File: src/rtl/riscv_lsu.sv
`default_nettype none
// +--------------------------------------------------------------------------+
// | riscv_lsu: stallable load/store unit with byte lanes, load extension and  |
// | misaligned trap/split handling.                        rev 1.0            |
// +--------------------------------------------------------------------------+
module riscv_lsu #(
  parameter int XLEN          = 32,
  parameter int ADDR_W        = 32,
  parameter int MISALIGN_TRAP = 1
) (
  input  logic                 clk,
  input  logic                 reset,
  input  logic                 req_valid,
  input  logic                 req_write,
  input  logic [2:0]           req_size,
  input  logic [ADDR_W-1:0]    req_addr,
  input  logic [XLEN-1:0]      req_wdata,
  output logic                 busy,
  output logic                 rsp_valid,
  output logic [XLEN-1:0]      rsp_rdata,
  output logic                 fault,
  output logic                 mem_req,
  output logic                 mem_we,
  output logic [ADDR_W-1:0]    mem_addr,
  output logic [XLEN/8-1:0]    mem_be,
  output logic [XLEN-1:0]      mem_wdata,
  input  logic                 mem_gnt,
  input  logic                 mem_rvalid,
  input  logic [XLEN-1:0]      mem_rdata
);

  localparam int BE_W  = XLEN / 8;
  localparam int OFF_W = $clog2(BE_W);

  typedef enum logic [2:0] {IDLE, REQ0, WAIT0, REQ1, WAIT1, DONE} state_t;

  state_t              state_q, state_d;
  logic                write_q, write_d;
  logic [2:0]          size_q, size_d;
  logic [OFF_W-1:0]    off_q, off_d;
  logic                split_q, split_d;
  logic [ADDR_W-1:0]   addr1_q, addr1_d;
  logic [BE_W-1:0]     be1_q, be1_d;
  logic [XLEN-1:0]     wdata1_q, wdata1_d;
  logic [XLEN-1:0]     rlo_q, rlo_d;
  logic                mem_req_q, mem_req_d;
  logic                mem_we_q, mem_we_d;
  logic [ADDR_W-1:0]   mem_addr_q, mem_addr_d;
  logic [BE_W-1:0]     mem_be_q, mem_be_d;
  logic [XLEN-1:0]     mem_wdata_q, mem_wdata_d;
  logic                rsp_valid_q, rsp_valid_d;
  logic [XLEN-1:0]     rsp_rdata_q, rsp_rdata_d;

  function automatic logic [BE_W-1:0] size_mask(input logic [1:0] sz);
    logic [BE_W-1:0] m;
    for (int i = 0; i < BE_W; i++) m[i] = (i < (1 << sz));
    return m;
  endfunction

  logic                misaligned, illegal, accept;
  logic [OFF_W-1:0]    off;
  logic [ADDR_W-1:0]   addr_al;
  logic [2*BE_W-1:0]   be_full;
  logic [2*XLEN-1:0]   wd_full;
  logic [2*XLEN-1:0]   rd_full;
  logic [XLEN-1:0]     ld_val, ld_bits, ld_result;
  logic [BE_W-1:0]     ld_mask;
  logic                ld_sign;

  always_comb begin
    unique case (req_size[1:0])
      2'd0:    misaligned = 1'b0;
      2'd1:    misaligned = req_addr[0];
      2'd2:    misaligned = |req_addr[1:0];
      default: misaligned = |req_addr[2:0];
    endcase
    illegal = (req_size == 3'b111) ||
              ((XLEN == 32) && (req_size == 3'b011 || req_size == 3'b110)) ||
              ((MISALIGN_TRAP != 0) && misaligned);
    accept  = (state_q == IDLE) && req_valid && !illegal;

    off     = req_addr[OFF_W-1:0];
    addr_al = {req_addr[ADDR_W-1:OFF_W], {OFF_W{1'b0}}};
    be_full = {{BE_W{1'b0}}, size_mask(req_size[1:0])} << off;
    wd_full = {{XLEN{1'b0}}, req_wdata} << {off, 3'b000};
  end

  // A split load merges the second (higher-address) word above the first.
  always_comb begin
    rd_full = (state_q == WAIT1) ? {mem_rdata, rlo_q} : {{XLEN{1'b0}}, mem_rdata};
    ld_val  = XLEN'(rd_full >> {off_q, 3'b000});
    ld_mask = size_mask(size_q[1:0]);
    for (int i = 0; i < BE_W; i++) ld_bits[8*i +: 8] = {8{ld_mask[i]}};
    unique case (size_q[1:0])
      2'd0:    ld_sign = ld_val[7];
      2'd1:    ld_sign = ld_val[15];
      2'd2:    ld_sign = ld_val[31];
      default: ld_sign = ld_val[XLEN-1];
    endcase
    ld_result = (ld_val & ld_bits) | ({XLEN{ld_sign & ~size_q[2]}} & ~ld_bits);
  end

  always_comb begin
    state_d     = state_q;
    write_d     = write_q;
    size_d      = size_q;
    off_d       = off_q;
    split_d     = split_q;
    addr1_d     = addr1_q;
    be1_d       = be1_q;
    wdata1_d    = wdata1_q;
    rlo_d       = rlo_q;
    mem_req_d   = mem_req_q;
    mem_we_d    = mem_we_q;
    mem_addr_d  = mem_addr_q;
    mem_be_d    = mem_be_q;
    mem_wdata_d = mem_wdata_q;
    rsp_valid_d = 1'b0;
    rsp_rdata_d = rsp_rdata_q;

    unique case (state_q)
      IDLE: begin
        if (accept) begin
          state_d     = REQ0;
          write_d     = req_write;
          size_d      = req_size;
          off_d       = off;
          split_d     = |be_full[2*BE_W-1:BE_W];
          addr1_d     = addr_al + ADDR_W'(BE_W);
          be1_d       = be_full[2*BE_W-1:BE_W];
          wdata1_d    = wd_full[2*XLEN-1:XLEN];
          mem_req_d   = 1'b1;
          mem_we_d    = req_write;
          mem_addr_d  = addr_al;
          mem_be_d    = be_full[BE_W-1:0];
          mem_wdata_d = wd_full[XLEN-1:0];
        end
      end
      REQ0, REQ1: begin
        if (mem_gnt) begin
          if (write_q && state_q == REQ0 && split_q) begin
            state_d     = REQ1;
            mem_addr_d  = addr1_q;
            mem_be_d    = be1_q;
            mem_wdata_d = wdata1_q;
          end else if (write_q) begin
            state_d     = DONE;
            mem_req_d   = 1'b0;
            mem_we_d    = 1'b0;
            rsp_valid_d = 1'b1;
          end else begin
            state_d   = (state_q == REQ0) ? WAIT0 : WAIT1;
            mem_req_d = 1'b0;
          end
        end
      end
      WAIT0, WAIT1: begin
        if (mem_rvalid) begin
          if (state_q == WAIT0 && split_q) begin
            state_d     = REQ1;
            rlo_d       = mem_rdata;
            mem_req_d   = 1'b1;
            mem_addr_d  = addr1_q;
            mem_be_d    = be1_q;
            mem_wdata_d = wdata1_q;
          end else begin
            state_d     = DONE;
            rsp_valid_d = 1'b1;
            rsp_rdata_d = ld_result;
          end
        end
      end
      default: state_d = IDLE;
    endcase
  end

  always_ff @(posedge clk or negedge reset) begin
    if (!reset) begin
      state_q     <= IDLE;
      write_q     <= 1'b0;
      size_q      <= 3'b000;
      off_q       <= '0;
      split_q     <= 1'b0;
      addr1_q     <= '0;
      be1_q       <= '0;
      wdata1_q    <= '0;
      rlo_q       <= '0;
      mem_req_q   <= 1'b0;
      mem_we_q    <= 1'b0;
      mem_addr_q  <= '0;
      mem_be_q    <= '0;
      mem_wdata_q <= '0;
      rsp_valid_q <= 1'b0;
      rsp_rdata_q <= '0;
    end else begin
      state_q     <= state_d;
      write_q     <= write_d;
      size_q      <= size_d;
      off_q       <= off_d;
      split_q     <= split_d;
      addr1_q     <= addr1_d;
      be1_q       <= be1_d;
      wdata1_q    <= wdata1_d;
      rlo_q       <= rlo_d;
      mem_req_q   <= mem_req_d;
      mem_we_q    <= mem_we_d;
      mem_addr_q  <= mem_addr_d;
      mem_be_q    <= mem_be_d;
      mem_wdata_q <= mem_wdata_d;
      rsp_valid_q <= rsp_valid_d;
      rsp_rdata_q <= rsp_rdata_d;
    end
  end

  // Stall/fault are qualified by reset so every output drops while it is held.
  assign busy      = reset && (accept || (state_q != IDLE && state_q != DONE));
  assign fault     = reset && (state_q == IDLE) && req_valid && illegal;
  assign rsp_valid = rsp_valid_q;
  assign rsp_rdata = rsp_rdata_q;
  assign mem_req   = mem_req_q;
  assign mem_we    = mem_we_q;
  assign mem_addr  = mem_addr_q;
  assign mem_be    = mem_be_q;
  assign mem_wdata = mem_wdata_q;

endmodule
`default_nettype wire

File: config.mk
export PLATFORM = asap7
export DESIGN_NAME = riscv_lsu
export DESIGN_NICKNAME = d
export VERILOG_FILES = /design/src/rtl/riscv_lsu.sv
export SDC_FILE = /design/constraint.sdc
export NUM_CORES = 1
export LEC_CHECK = 0
export BUFFER_PORTS_ARGS = -buffer_cell BUFx3_ASAP7_75t_R
export CORE_MARGIN = 1
export CORE_UTILIZATION = 32
export CORNER = TC
export DETAILED_ROUTE_END_ITERATION = 10
export GPL_ROUTABILITY_DRIVEN = 0
export SYNTH_ARGS = -nofsm -noshare
export SYNTH_HDL_FRONTEND = slang
export SYNTH_SLANG_ARGS = --single-unit
export TNS_END_PERCENT = 1
File: constraint.sdc
# times in ps, capacitances in fF
create_clock -name clk -period 770 [get_ports clk]
set_input_delay 115.5 -clock clk [delete_from_list [all_inputs] [get_ports clk]]
set_output_delay 115.5 -clock clk [all_outputs]
set_load 2 [all_outputs]
==> results of run 1 <==
## worst max-delay path: cells and delay by family, from the launching register on
kind,cells,cell delay (ps)
flip-flops,1,115
XOR/XNOR,1,52
AO/OA/AOI/OAI,3,77
AND/OR/NAND/NOR,2,133
buffers and inverters,1,66
## synthesized netlist by cell type, drive strengths merged, types with 4 or more instances
cell       number
DFFASRHQN     199
INV           157
AO21          135
BUF           100
NAND2          91
OA211          84
AOI21          83
OR3            77
OA21           65
AND2           61
NOR2           44
AND3           34
AO221          26
OAI21          23
XOR2           19
AOI22          16
AO32           11
AND4           10
OAI22          10
AOI211          8
OA31            8
XNOR2           6
AND5            4
NOR3            4
OR2             4
## where the power goes
group / internal (mW) / switching (mW)
Sequential: 0.478 / 0.0902
Clock: 0.176 / 0.138
Combinational: 0.420 / 0.488
Total: 1.07 / 0.717
## worst max path at each step
stage / to / cells past startpoint
after floorplan: busy / 6
after global placement: mem_wdata[6] / 8
after detailed placement: mem_wdata[7] / 8
after CTS: mem_wdata[0] / 7
after global routing: mem_wdata[3] / 7
final: mem_wdata[3] / 7
## flip-flops by register name, indices dropped and copies added, names as in the netlist
name	flops
state_q	3
addr1_q	30
mem_req	1
write_q	1
off_q	2
mem_be	4
size_q	3
be1_q	2
rsp_valid	1
mem_wdata	32
mem_we	1
rsp_rdata	32
rlo_q	32
split_q	1
mem_addr	30
wdata1_q	24
## kinds of logic after synthesis
kind of cell,after synthesis,share of synthesized area [%]
AOI/OAI and AO/OA,472,29.9
xor gates and xnor gates,25,2.26
buffers and inverters,257,8.24
DFF,199,42.6
other,2,0.0494
and+or+nand+nor,332,16.9
## metrics by stage
| step | cells | util (%) | setup WS (ps) | hold WS, ps | area, µm² |
|---|---|---|---|---|---|
| 4_1_cts | 1808 | 38.7 | 288 | 47.8 | 211 |
| 6_report | 1810 | 38.8 | 279 | 34.7 | 212 |
| 3_3_place_gp | 1776 | 37.1 | 238 | 55.7 | 203 |
| 5_1_grt | 1810 | 38.8 | 261 | 42.9 | 212 |
| 3_5_place_dp | 1776 | 37.1 | 233 | 56.3 | 203 |
| 2_1_floorplan | 1486 | - | 367 | 53.8 | 186 |
## cell usage in the layout (no fill, tap or decap), types with 3 or more instances in the layout
master and instances:
AND2x2_ASAP7_75t_R 60, AND3x1_ASAP7_75t_R 34, AND4x1_ASAP7_75t_R 10, AND5x1_ASAP7_75t_R 3
AO21x1_ASAP7_75t_R 135, AO221x1_ASAP7_75t_R 26, AO32x1_ASAP7_75t_R 11, AOI211x1_ASAP7_75t_R 8
AOI21x1_ASAP7_75t_R 83, AOI22x1_ASAP7_75t_R 16, BUFx10_ASAP7_75t_R 3, BUFx16f_ASAP7_75t_R 16
BUFx3_ASAP7_75t_R 212, BUFx6f_ASAP7_75t_R 5, CKINVDCx6p67_ASAP7_75t_R 3, DFFASRHQNx1_ASAP7_75t_R 199
INVx1_ASAP7_75t_R 156, INVx6_ASAP7_75t_R 3, NAND2x1_ASAP7_75t_R 89, NOR2x1_ASAP7_75t_R 44
NOR3x1_ASAP7_75t_R 4, OA211x2_ASAP7_75t_R 84, OA21x2_ASAP7_75t_R 65, OA31x2_ASAP7_75t_R 8
OAI21x1_ASAP7_75t_R 23, OAI22x1_ASAP7_75t_R 10, OR2x2_ASAP7_75t_R 4, OR3x1_ASAP7_75t_R 77
TIEHIx1_ASAP7_75t_R 199, XNOR2x2_ASAP7_75t_R 6, XOR2x2_ASAP7_75t_R 19
## final cells by class
class | instances | area [µm²]
fillers | 2659 | 334
multi-input cells | 829 | 87.1
flip-flops and latches | 199 | 75.4
repair buffers | 220 | 20.3
tie cells | 201 | 8.79
inverters | 157 | 6.88
clock buffers | 22 | 6.07
well taps | 172 | 5.02
clock inverters | 10 | 2.23
## metal layers
metal  part of all wire, %  vias to the layer above  track usage [%]  routed length, µm
M3                      48                      804             16.3               2180
M6                       0                        0                0                  0
M1                       -                     4919                -                  -
M2                      39                     7694             19.7               1770
M5                     3.7                        0             2.59                167
M4                     9.8                      118             3.02                448
M7                       0                        -                0                  0
==> run summary, run 1 <==
- post-CTS setup buffer count: 0
- clock skew: 7.92 ps
- maxcap violations: 0
- actual transition at the worst max-transition pin: 276 ps
- Worst slew margin: 13.8%
- global router's overall resource usage: 8.47%
- share of synthesized area occupied by flip-flops and latches: 42.6%
- quantity of I/O buffers inserted on ports: 207
- ANT cells: 0
- post-synthesis sequential element count: 199
- critical path endpoint category: register
- detailed-route vias per instance: 7.48
- category of the critical setup timing path: reg -> reg
- wire length per cell: 2.52 µm
- post-layout net count: 1730
- fraction of synthesized cell area taken by the top area cell type: 42.6%
- Num CTS Buffers: 17
- count of pins on the block boundary: 210
- FF-to-FF setup slack: 279 ps
- instance count of the mapped netlist: 1287
- arrival time reported for the critical path endpoint: 554 ps
- CTS clock-pin slew for the worst setup and hold paths: 16 ps
- total core area: 545 µm²
- wire length of the first global-routing pass: 6.87 mm
- Final TNS setup: 0 ps
- class of the worst hold path: in -> async
- share of final-layout standard cells stronger than drive strength 1: 30.9%
- worst voltage drop across the vdd grid: 3.07 mV
- Max clock buf depth: 2
- Die Y: 25.5 µm
- ranking of synthesized cells by area: DFFASRHQNx1_ASAP7_75t_R, AO21x1_ASAP7_75t_R, OA211x2_ASAP7_75t_R
- summed instance area of the synthesized netlist: 177 µm²
- status: finished, final reports clean
- Layout area overhead: 19.5%
- final worst-path cycle share: 63.7%
- startpoint of the worst setup timing path: state_q[2]
- category of the worst setup path launch point: register
- aggregate routed wire length: 4.56 mm
- RSZ-0062 raised after global routing: false
- flip-flop cell with the highest count after synthesis: DFFASRHQNx1_ASAP7_75t_R
- Hold Buf Count CTS: 0
- remaining design rule violation count: 0
- initial detailed-routing violation count: 413
- Resized cells post-CTS: 0
- clock sink total: 199
- CP required: 834 ps
- cell accounting for the most synthesized area: DFFASRHQNx1_ASAP7_75t_R
- H-tree levels: 4
- worst stage delay on the critical path: 115 ps
- detailed-router iteration count before antenna repair: 4
- Reg2Reg Depth: 7
- TritonCTS clock tree: done
- final-report hold violation count: 0
- clock insertion delay at the later pin of the skew report: 83 ps
- reported leakage power: 152 nW
- pin count of the biggest net entering global routing: 122
- Crit Path Max Fanout: 50
- ys async rst share: 100%
- minimum clock period: 491 ps
- Top cell by count, worst path: OR3x1_ASAP7_75t_R
- power consumption: 1.79 mW
- Cell Chain, Critical Path: XNOR2x2 -> OR3x1 -> OAI21x1 -> OR3x1 -> BUFx6f -> AO221x1 -> OA21x2
- Die X-Extent: 25.5 µm
- library cell contributing the largest single delay on the critical path: DFFASRHQNx1_ASAP7_75t_R
- Syn. warnings: 1
- endpoint of the worst register-to-register path: mem_wdata[3]
- floorplan die area: 652 µm²
- fin. max-slew vios: 0
- synthesized area divided by synthesized cell count: 0.138 µm²
- number of standard-cell rows in the floorplan: 86
- DRT antenna net count: 0
- pwr dens: 8460 nW/µm²
- leftover overflow at the end of global routing: 0
- vias in the first global route: 12000
- HPWL reported at the end of detailed placement: 3.25 mm
- Vias: 13500
- final number of setup-violating endpoints: 0
- synth unique cells: 38
- fmax: 2040 MHz
- cell at the root of the clock tree: BUFx8_ASAP7_75t_R
- Starting Density: 32.5%
- startpoint of the most critical register-to-register path: state_q[2]
Note: power is estimated with default switching activity, not from simulation.
==> inputs of run 2 (changes only) <==
- clock period: 770 -> 460 ps (I/O delays scaled with it)
==> run 2 against run 1 <==
Wire length up 3.1%; hold slack got worse by 29 ps; flip-flop and latch count unchanged; critical path depth shrank 2; die area did not move; clock power increased by 65%; non-clock buffer count up 34; count of clock-buffer cells in the layout shrank 4; clock skew is 4.0 ps higher; total power rose by 68%; global-route usage grew 0.26 points; highest routed layer unchanged.
==> run summary, run 2 (synthesized netlist as in run 1, its figures left out) <==
- status: finished, final reports clean, unchanged
- category of the critical setup timing path: reg -> out, was reg -> reg
- worst voltage drop across the vdd grid: 4.76 mV, was 3.07 mV
- share of total power consumed by net switching: 40.6%, was 40.0%
- Reg2Reg Depth: 6, was 7
- startpoint of the worst setup timing path: state_q[0], was state_q[2]
- clock skew: 11.9 ps, was 7.92 ps
- Resized cells post-CTS: 0, unchanged
- final setup slack of the worst path: 37.0 ps, was 279 ps
- vias in the first global route: 12300, was 12000
- maxcap violations: 0, unchanged
- remaining design rule violation count: 0, unchanged
- class of the worst hold path: in -> reg, was in -> async
- count of pins on the block boundary: 210, unchanged
- share of final-layout standard cells stronger than drive strength 1: 32.3%, was 30.9%
- Top Family by Delay on Critical Path: simple AND/OR/NAND/NOR gates, unchanged
- Buf/Inv on CP: 1, unchanged
- Num CTS Buffers: 17, unchanged
- worst stage delay on the critical path: 99 ps, was 115 ps
- Cell Chain, Critical Path: AND2x4 -> AND3x1 -> NAND2x1 -> AOI21x1 -> BUFx3, was XNOR2x2 -> OR3x1 -> OAI21x1 -> OR3x1 -> BUFx6f -> AO221x1 -> OA21x2
- final worst-path cycle share: 91.9%
- worst hold stages: 2
- aggregate routed wire length: 4.70 mm, was 4.56 mm
- arrival time reported for the critical path endpoint: 354 ps, was 554 ps
- Worst slew margin: 25.1%, was 13.8%
- CP required: 391 ps, was 834 ps
- quantity of I/O buffers inserted on ports: 207, unchanged
- actual transition at the worst max-transition pin: 240 ps, was 276 ps
- leading cell type in the layout, fill and taps excluded: BUFx3_ASAP7_75t_R, unchanged
- clock insertion delay at the later pin of the skew report: 86 ps, was 83 ps
- Crit Path Max Fanout: 11, was 50
- startpoint of the most critical register-to-register path: state_q[0], was state_q[2]
- switching power of the nets: 1.22 mW, was 717 µW
- part of the total power dissipated in combinational logic: 51.4%, was 50.7%
- Place WS: 64.8 ps, was 233 ps
- final number of setup-violating endpoints: 0, unchanged
- number of standard-cell rows in the floorplan: 86, unchanged
- critical path endpoint category: output port, was register
- RSZ-0062 raised after global routing: false, unchanged
- Starting Density: 32.5%, unchanged
- floorplan die area: 652 µm², unchanged
- power share of the clock group: 17.2%, was 17.5%
- Die Y: 25.5 µm, unchanged
- HPWL reported at the end of detailed placement: 3.38 mm, was 3.25 mm
- Hold Buf Count CTS: 1, was 0
- TritonCTS clock tree: done, unchanged
- post-layout net count: 1764, was 1730
- detailed-route vias per instance: 7.58, was 7.48
- wire length of the first global-routing pass: 7.06 mm, was 6.87 mm
- FF-to-FF setup slack: 61 ps, was 279 ps
- cell at the root of the clock tree: BUFx8_ASAP7_75t_R, unchanged
- startpoint of the tightest hold check path: mem_rdata[19]
- clock sink total: 199, unchanged
- Final TNS setup: 0 ps, unchanged
- footprint of the multi-input gates: 87.1 µm², unchanged
- wire length per cell: 2.55 µm, was 2.52 µm
- pwr dens: 14000 nW/µm², was 8460 nW/µm²
- fin. max-slew vios: 0, unchanged
- endpoint of the worst register-to-register path: rsp_rdata[21], was mem_wdata[3]
- category of the worst setup path launch point: register, unchanged
- cell-internal power: 1.79 mW, was 1.07 mW
- post-CTS setup buffer count: 0, unchanged
- Layout area overhead: 20.9%, was 19.5%
- minimum clock period: 423 ps
- initial detailed-routing violation count: 357, was 413
- Die X-Extent: 25.5 µm, unchanged
- leftover overflow at the end of global routing: 0, unchanged
- ANT cells: 0, unchanged
- DRT antenna net count: 0, unchanged
- Max clock buf depth: 2, unchanged
- Layout fillers: 2671, was 2659
- H-tree levels: 4, unchanged
- pin count of the biggest net entering global routing: 118, was 122
- detailed-router iteration count before antenna repair: 4, unchanged
- CTS clock-pin slew for the worst setup and hold paths: 17 ps, was 16 ps
- total core area: 545 µm², unchanged
- library cell contributing the largest single delay on the critical path: DFFASRHQNx1_ASAP7_75t_R, unchanged
- area taken by flip-flops and latches: 75.4 µm², unchanged
- reported leakage power: 154 nW, was 152 nW
- Vias: 14000, was 13500
- Worst Hold Path EP: rlo_q[19]
- global router's overall resource usage: 8.73%, was 8.47%
- final-report hold violation count: 0, unchanged
- most frequent cells in the layout: BUFx3_ASAP7_75t_R, DFFASRHQNx1_ASAP7_75t_R, TIEHIx1_ASAP7_75t_R, unchanged
- fmax: 2360 MHz
- share of power burned in registers: 31.4%, was 31.7%
run 2: cell count changes in the layout (fill, tap and decap cells not counted), sizes merged:
cell / delta
CKINVDC: +2
BUF: +30
INV: +1
run 2: worst register-to-register path, delay by kind of cell (launching register included):
| family | cells | stage delay [ps] |
|---|---|---|
| AOI/OAI and AO/OA | 4 | 184 |
| and+or+nand+nor | 2 | 96 |
| DFF | 1 | 99 |
run 2: how the worst max path moves through the flow:
| stage | endpoint | depth (start not counted) |
|---|---|---|
| 5_1_grt | busy | 5 |
| 3_5_place_dp | rsp_rdata[21] | 6 |
| 4_1_cts | busy | 5 |
| 3_3_place_gp | rsp_rdata[20] | 6 |
| 2_1_floorplan | busy | 8 |
| 6_report | busy | 5 |
run 2: layout make-up:
type / instances / share of cell area [%]
clock inverter: 13 / 1.39
sequential: 199 / 35.2
tap: 172 / 2.34
timing repair buffer: 254 / 10.5
clock buffer: 18 / 2.56
inverter: 157 / 3.21
multi-input combinational: 829 / 40.6
tie: 201 / 4.10
run 2: power by group through the flow:
stage / Combinational, mW / Sequential, mW / Clock, mW
3_5_place_dp: 1.55 / 0.956 / 0
3_3_place_gp: 1.54 / 0.956 / 0
2_1_floorplan: 1.22 / 0.928 / 0
6_report: 1.55 / 0.945 / 0.517
4_1_cts: 1.55 / 0.946 / 0.523
5_1_grt: 1.62 / 0.957 / 0.541
run 2: through the flow:
stage          util [%]  total power, mW  instance area [µm²]  hold slack [ps]  std cells
2_1_floorplan         -             2.15                  186             47.8       1486
3_3_place_gp       37.5             2.49                  204             55.8       1792
3_5_place_dp       37.5             2.50                  204             55.9       1792
4_1_cts            39.0             3.02                  213            0.637       1824
5_1_grt            39.3             3.12                  214            0.328       1843
6_report           39.3             3.01                  214             5.29       1843
run 2: routing by layer:
metal | routed length (µm) | vias up | GRT usage (%)
M5 | 189 | 0 | 2.91
M1 | - | 4986 | -
M2 | 1800 | 7884 | 20.6
M6 | 0 | 0 | 0
M3 | 2220 | 954 | 16.6
M4 | 497 | 139 | 2.84
M7 | 0 | - | 0
==> inputs of run 3 (changes only) <==
- PLACE_DENSITY: default -> 0.52
==> run 3 against run 2 <==
Setup slack got worse by 3.0 ps; clock power decreased by 1%; combinational power is essentially flat; utilization shrank 0.41 points; via count is 3.2% lower.
==> run summary, run 3 (synthesized netlist as in run 1, its figures left out) <==
- leftover overflow at the end of global routing: 0, unchanged
- pin count of the biggest net entering global routing: 95, was 118
- clock sink total: 199, unchanged
- HPWL reported at the end of detailed placement: 3.42 mm, was 3.38 mm
- area taken by flip-flops and latches: 75.4 µm², unchanged
- Top cell by count, worst path: BUFx3_ASAP7_75t_R
- remaining design rule violation count: 0, unchanged
- Layout area overhead: 19.6%, was 20.9%
- number of standard-cell rows in the floorplan: 86, unchanged
- global router's overall resource usage: 8.85%, was 8.73%
- Num CTS Buffers: 17, unchanged
- class of the worst hold path: in -> reg, unchanged
- cell at the root of the clock tree: BUFx8_ASAP7_75t_R, unchanged
- Crit Path Max Fanout: 14, was 11
- initial detailed-routing violation count: 466, was 357
- fin. max-slew vios: 0, unchanged
- final worst-path cycle share: 92.6%, was 91.9%
- Die X-Extent: 25.5 µm, unchanged
- maxcap violations: 0, unchanged
- H-tree levels: 4, unchanged
- final-report hold violation count: 0, unchanged
- startpoint of the most critical register-to-register path: state_q[0], unchanged
- Worst slew margin: 36.7%, was 25.1%
- library cell contributing the largest single delay on the critical path: DFFASRHQNx1_ASAP7_75t_R, unchanged
- status: finished, final reports clean, unchanged
- wire length of the first global-routing pass: 7.09 mm, was 7.06 mm
- DRT antenna net count: 0, unchanged
- category of the critical setup timing path: reg -> out, unchanged
- detailed-router iteration count before antenna repair: 4, unchanged
- vias in the first global route: 12200, was 12300
- Cell Chain, Critical Path: BUFx3 -> AND3x1 -> NAND2x1 -> AOI21x1 -> BUFx3, was AND2x4 -> AND3x1 -> NAND2x1 -> AOI21x1 -> BUFx3
- aggregate routed wire length: 4.77 mm, was 4.70 mm
- cell area after layout: 212 µm², was 214 µm²
- Vias: 13500, was 14000
- fmax: 2350 MHz, was 2360 MHz
- RSZ-0062 raised after global routing: false, unchanged
- post-CTS setup buffer count: 0, unchanged
- Cell Area, Placed: 204 µm², unchanged
- final number of setup-violating endpoints: 0, unchanged
- footprint of the multi-input gates: 87.1 µm², unchanged
- Layout fillers: 2753, was 2671
- floorplan die area: 652 µm², unchanged
- actual transition at the worst max-transition pin: 203 ps, was 240 ps
- clock insertion delay at the later pin of the skew report: 84 ps, was 86 ps
- startpoint of the tightest hold check path: mem_rdata[28], was mem_rdata[19]
- pwr dens: 14200 nW/µm², was 14000 nW/µm²
- startpoint of the worst setup timing path: state_q[2], was state_q[0]
- leading cell type in the layout, fill and taps excluded: BUFx3_ASAP7_75t_R, unchanged
- share of final-layout standard cells stronger than drive strength 1: 31.7%, was 32.3%
- Final TNS setup: 0 ps, unchanged
- minimum clock period: 426 ps, was 423 ps
- TritonCTS clock tree: done, unchanged
- ANT cells: 0, unchanged
- worst voltage drop across the vdd grid: 5.19 mV, was 4.76 mV
- most frequent cells in the layout: BUFx3_ASAP7_75t_R, DFFASRHQNx1_ASAP7_75t_R, TIEHIx1_ASAP7_75t_R, unchanged
- clock skew: 6.51 ps, was 11.9 ps
- CP required: 391 ps, about the same
- detailed-route vias per instance: 7.39, was 7.58
- wire length per cell: 2.61 µm, was 2.55 µm
- arrival time reported for the critical path endpoint: 357 ps, was 354 ps
- CTS clock-pin slew for the worst setup and hold paths: 15 ps, was 17 ps
- count of pins on the block boundary: 210, unchanged
- post-layout net count: 1749, was 1764
- category of the worst setup path launch point: register, unchanged
- Die Y: 25.5 µm, unchanged
- Starting Density: 32.5%, unchanged
- worst stage delay on the critical path: 100 ps, was 99 ps
- reported leakage power: 153 nW, was 154 nW
- Max clock buf depth: 2, unchanged
- critical path endpoint category: output port, unchanged
- total core area: 545 µm², unchanged
- quantity of I/O buffers inserted on ports: 207, unchanged
## run 3: cell count changes in the layout (fill, tap and decap cells not counted), moves of 2 or more
cell | previous run | this run
BUFx2_ASAP7_75t_R | 20 | 4
BUFx3_ASAP7_75t_R | 222 | 227
BUFx6f_ASAP7_75t_R | 11 | 8
CKINVDCx5p33_ASAP7_75t_R | 4 | 0
INVx3_ASAP7_75t_R | 1 | 4
INVx5_ASAP7_75t_R | 0 | 2
INVx8_ASAP7_75t_R | 2 | 0
## run 3: per-stage QoR
| step | worst slack [ps] | power (mW) | utilization [%] | instances | hold slack, ps |
|---|---|---|---|---|---|
| floorplan | 105 | 2.15 | - | 1486 | 47.8 |
| global placement | 59.8 | 2.51 | 37.5 | 1794 | 56.1 |
| detailed placement | 57.3 | 2.51 | 37.5 | 1794 | 56.3 |
| CTS | 31.0 | 3.03 | 38.8 | 1827 | 2.10 |
| global route | 16.5 | 3.13 | 38.9 | 1829 | 0.781 |
| finish | 34.0 | 3.01 | 38.9 | 1829 | 7.43 |
## run 3: cell type report
cell class | count | share of cell area [%]
repair buffers | 239 | 10.1
flip-flops and latches | 199 | 35.6
clock inverters | 11 | 0.715
multi-input cells | 829 | 41.1
inverters | 157 | 3.25
clock buffers | 21 | 2.80
well taps | 172 | 2.37
tie cells | 201 | 4.15
## run 3: path summary, 6_finish.rpt
path                       slack (ps)  cells past startpoint       endpoint
max in group asynchronous         259                      4   rsp_rdata[4]
setup / recovery                   34                      5           busy
hold reg to reg                    55                      1    addr1_q[14]
setup reg to reg                   51                      6  rsp_rdata[28]
min in group asynchronous          17                      3   mem_addr[10]
hold / removal                      7                      2      rlo_q[28]
## run 3: worst max-delay path, delay by kind of cell (launching register included)
family / cells / cell delay [ps]
and+or+nand+nor: 2 / 85
buffers and inverters: 2 / 71
DFF: 1 / 100
AOI/OAI and AO/OA: 1 / 15
## run 3: power by group
| group | internal, mW | switching, mW | leakage [nW] | total [mW] |
|---|---|---|---|---|
| Clock | 0.286 | 0.226 | 10.6 | 0.511 |
| Combinational | 0.711 | 0.834 | 106 | 1.55 |
| Sequential | 0.801 | 0.149 | 36.7 | 0.950 |
## run 3: repair_timing
item	4_1_cts	5_1_grt
hold buffers	1	2
resized for setup	0	0
endpoints found under the hold margin	8	2
## run 3: routing by layer
layer / vias to the layer above / GRT usage [%] / wire, µm / share of wire [%]
M3: 724 / 17.6 / 2360 / 49
M6: 0 / 0 / 4 / 0.084
M5: 2 / 2.44 / 152 / 3.2
M7: - / 0 / 0 / 0
M1: 4957 / - / - / -
M4: 126 / 3.06 / 424 / 8.9
M2: 7713 / 20.1 / 1830 / 38
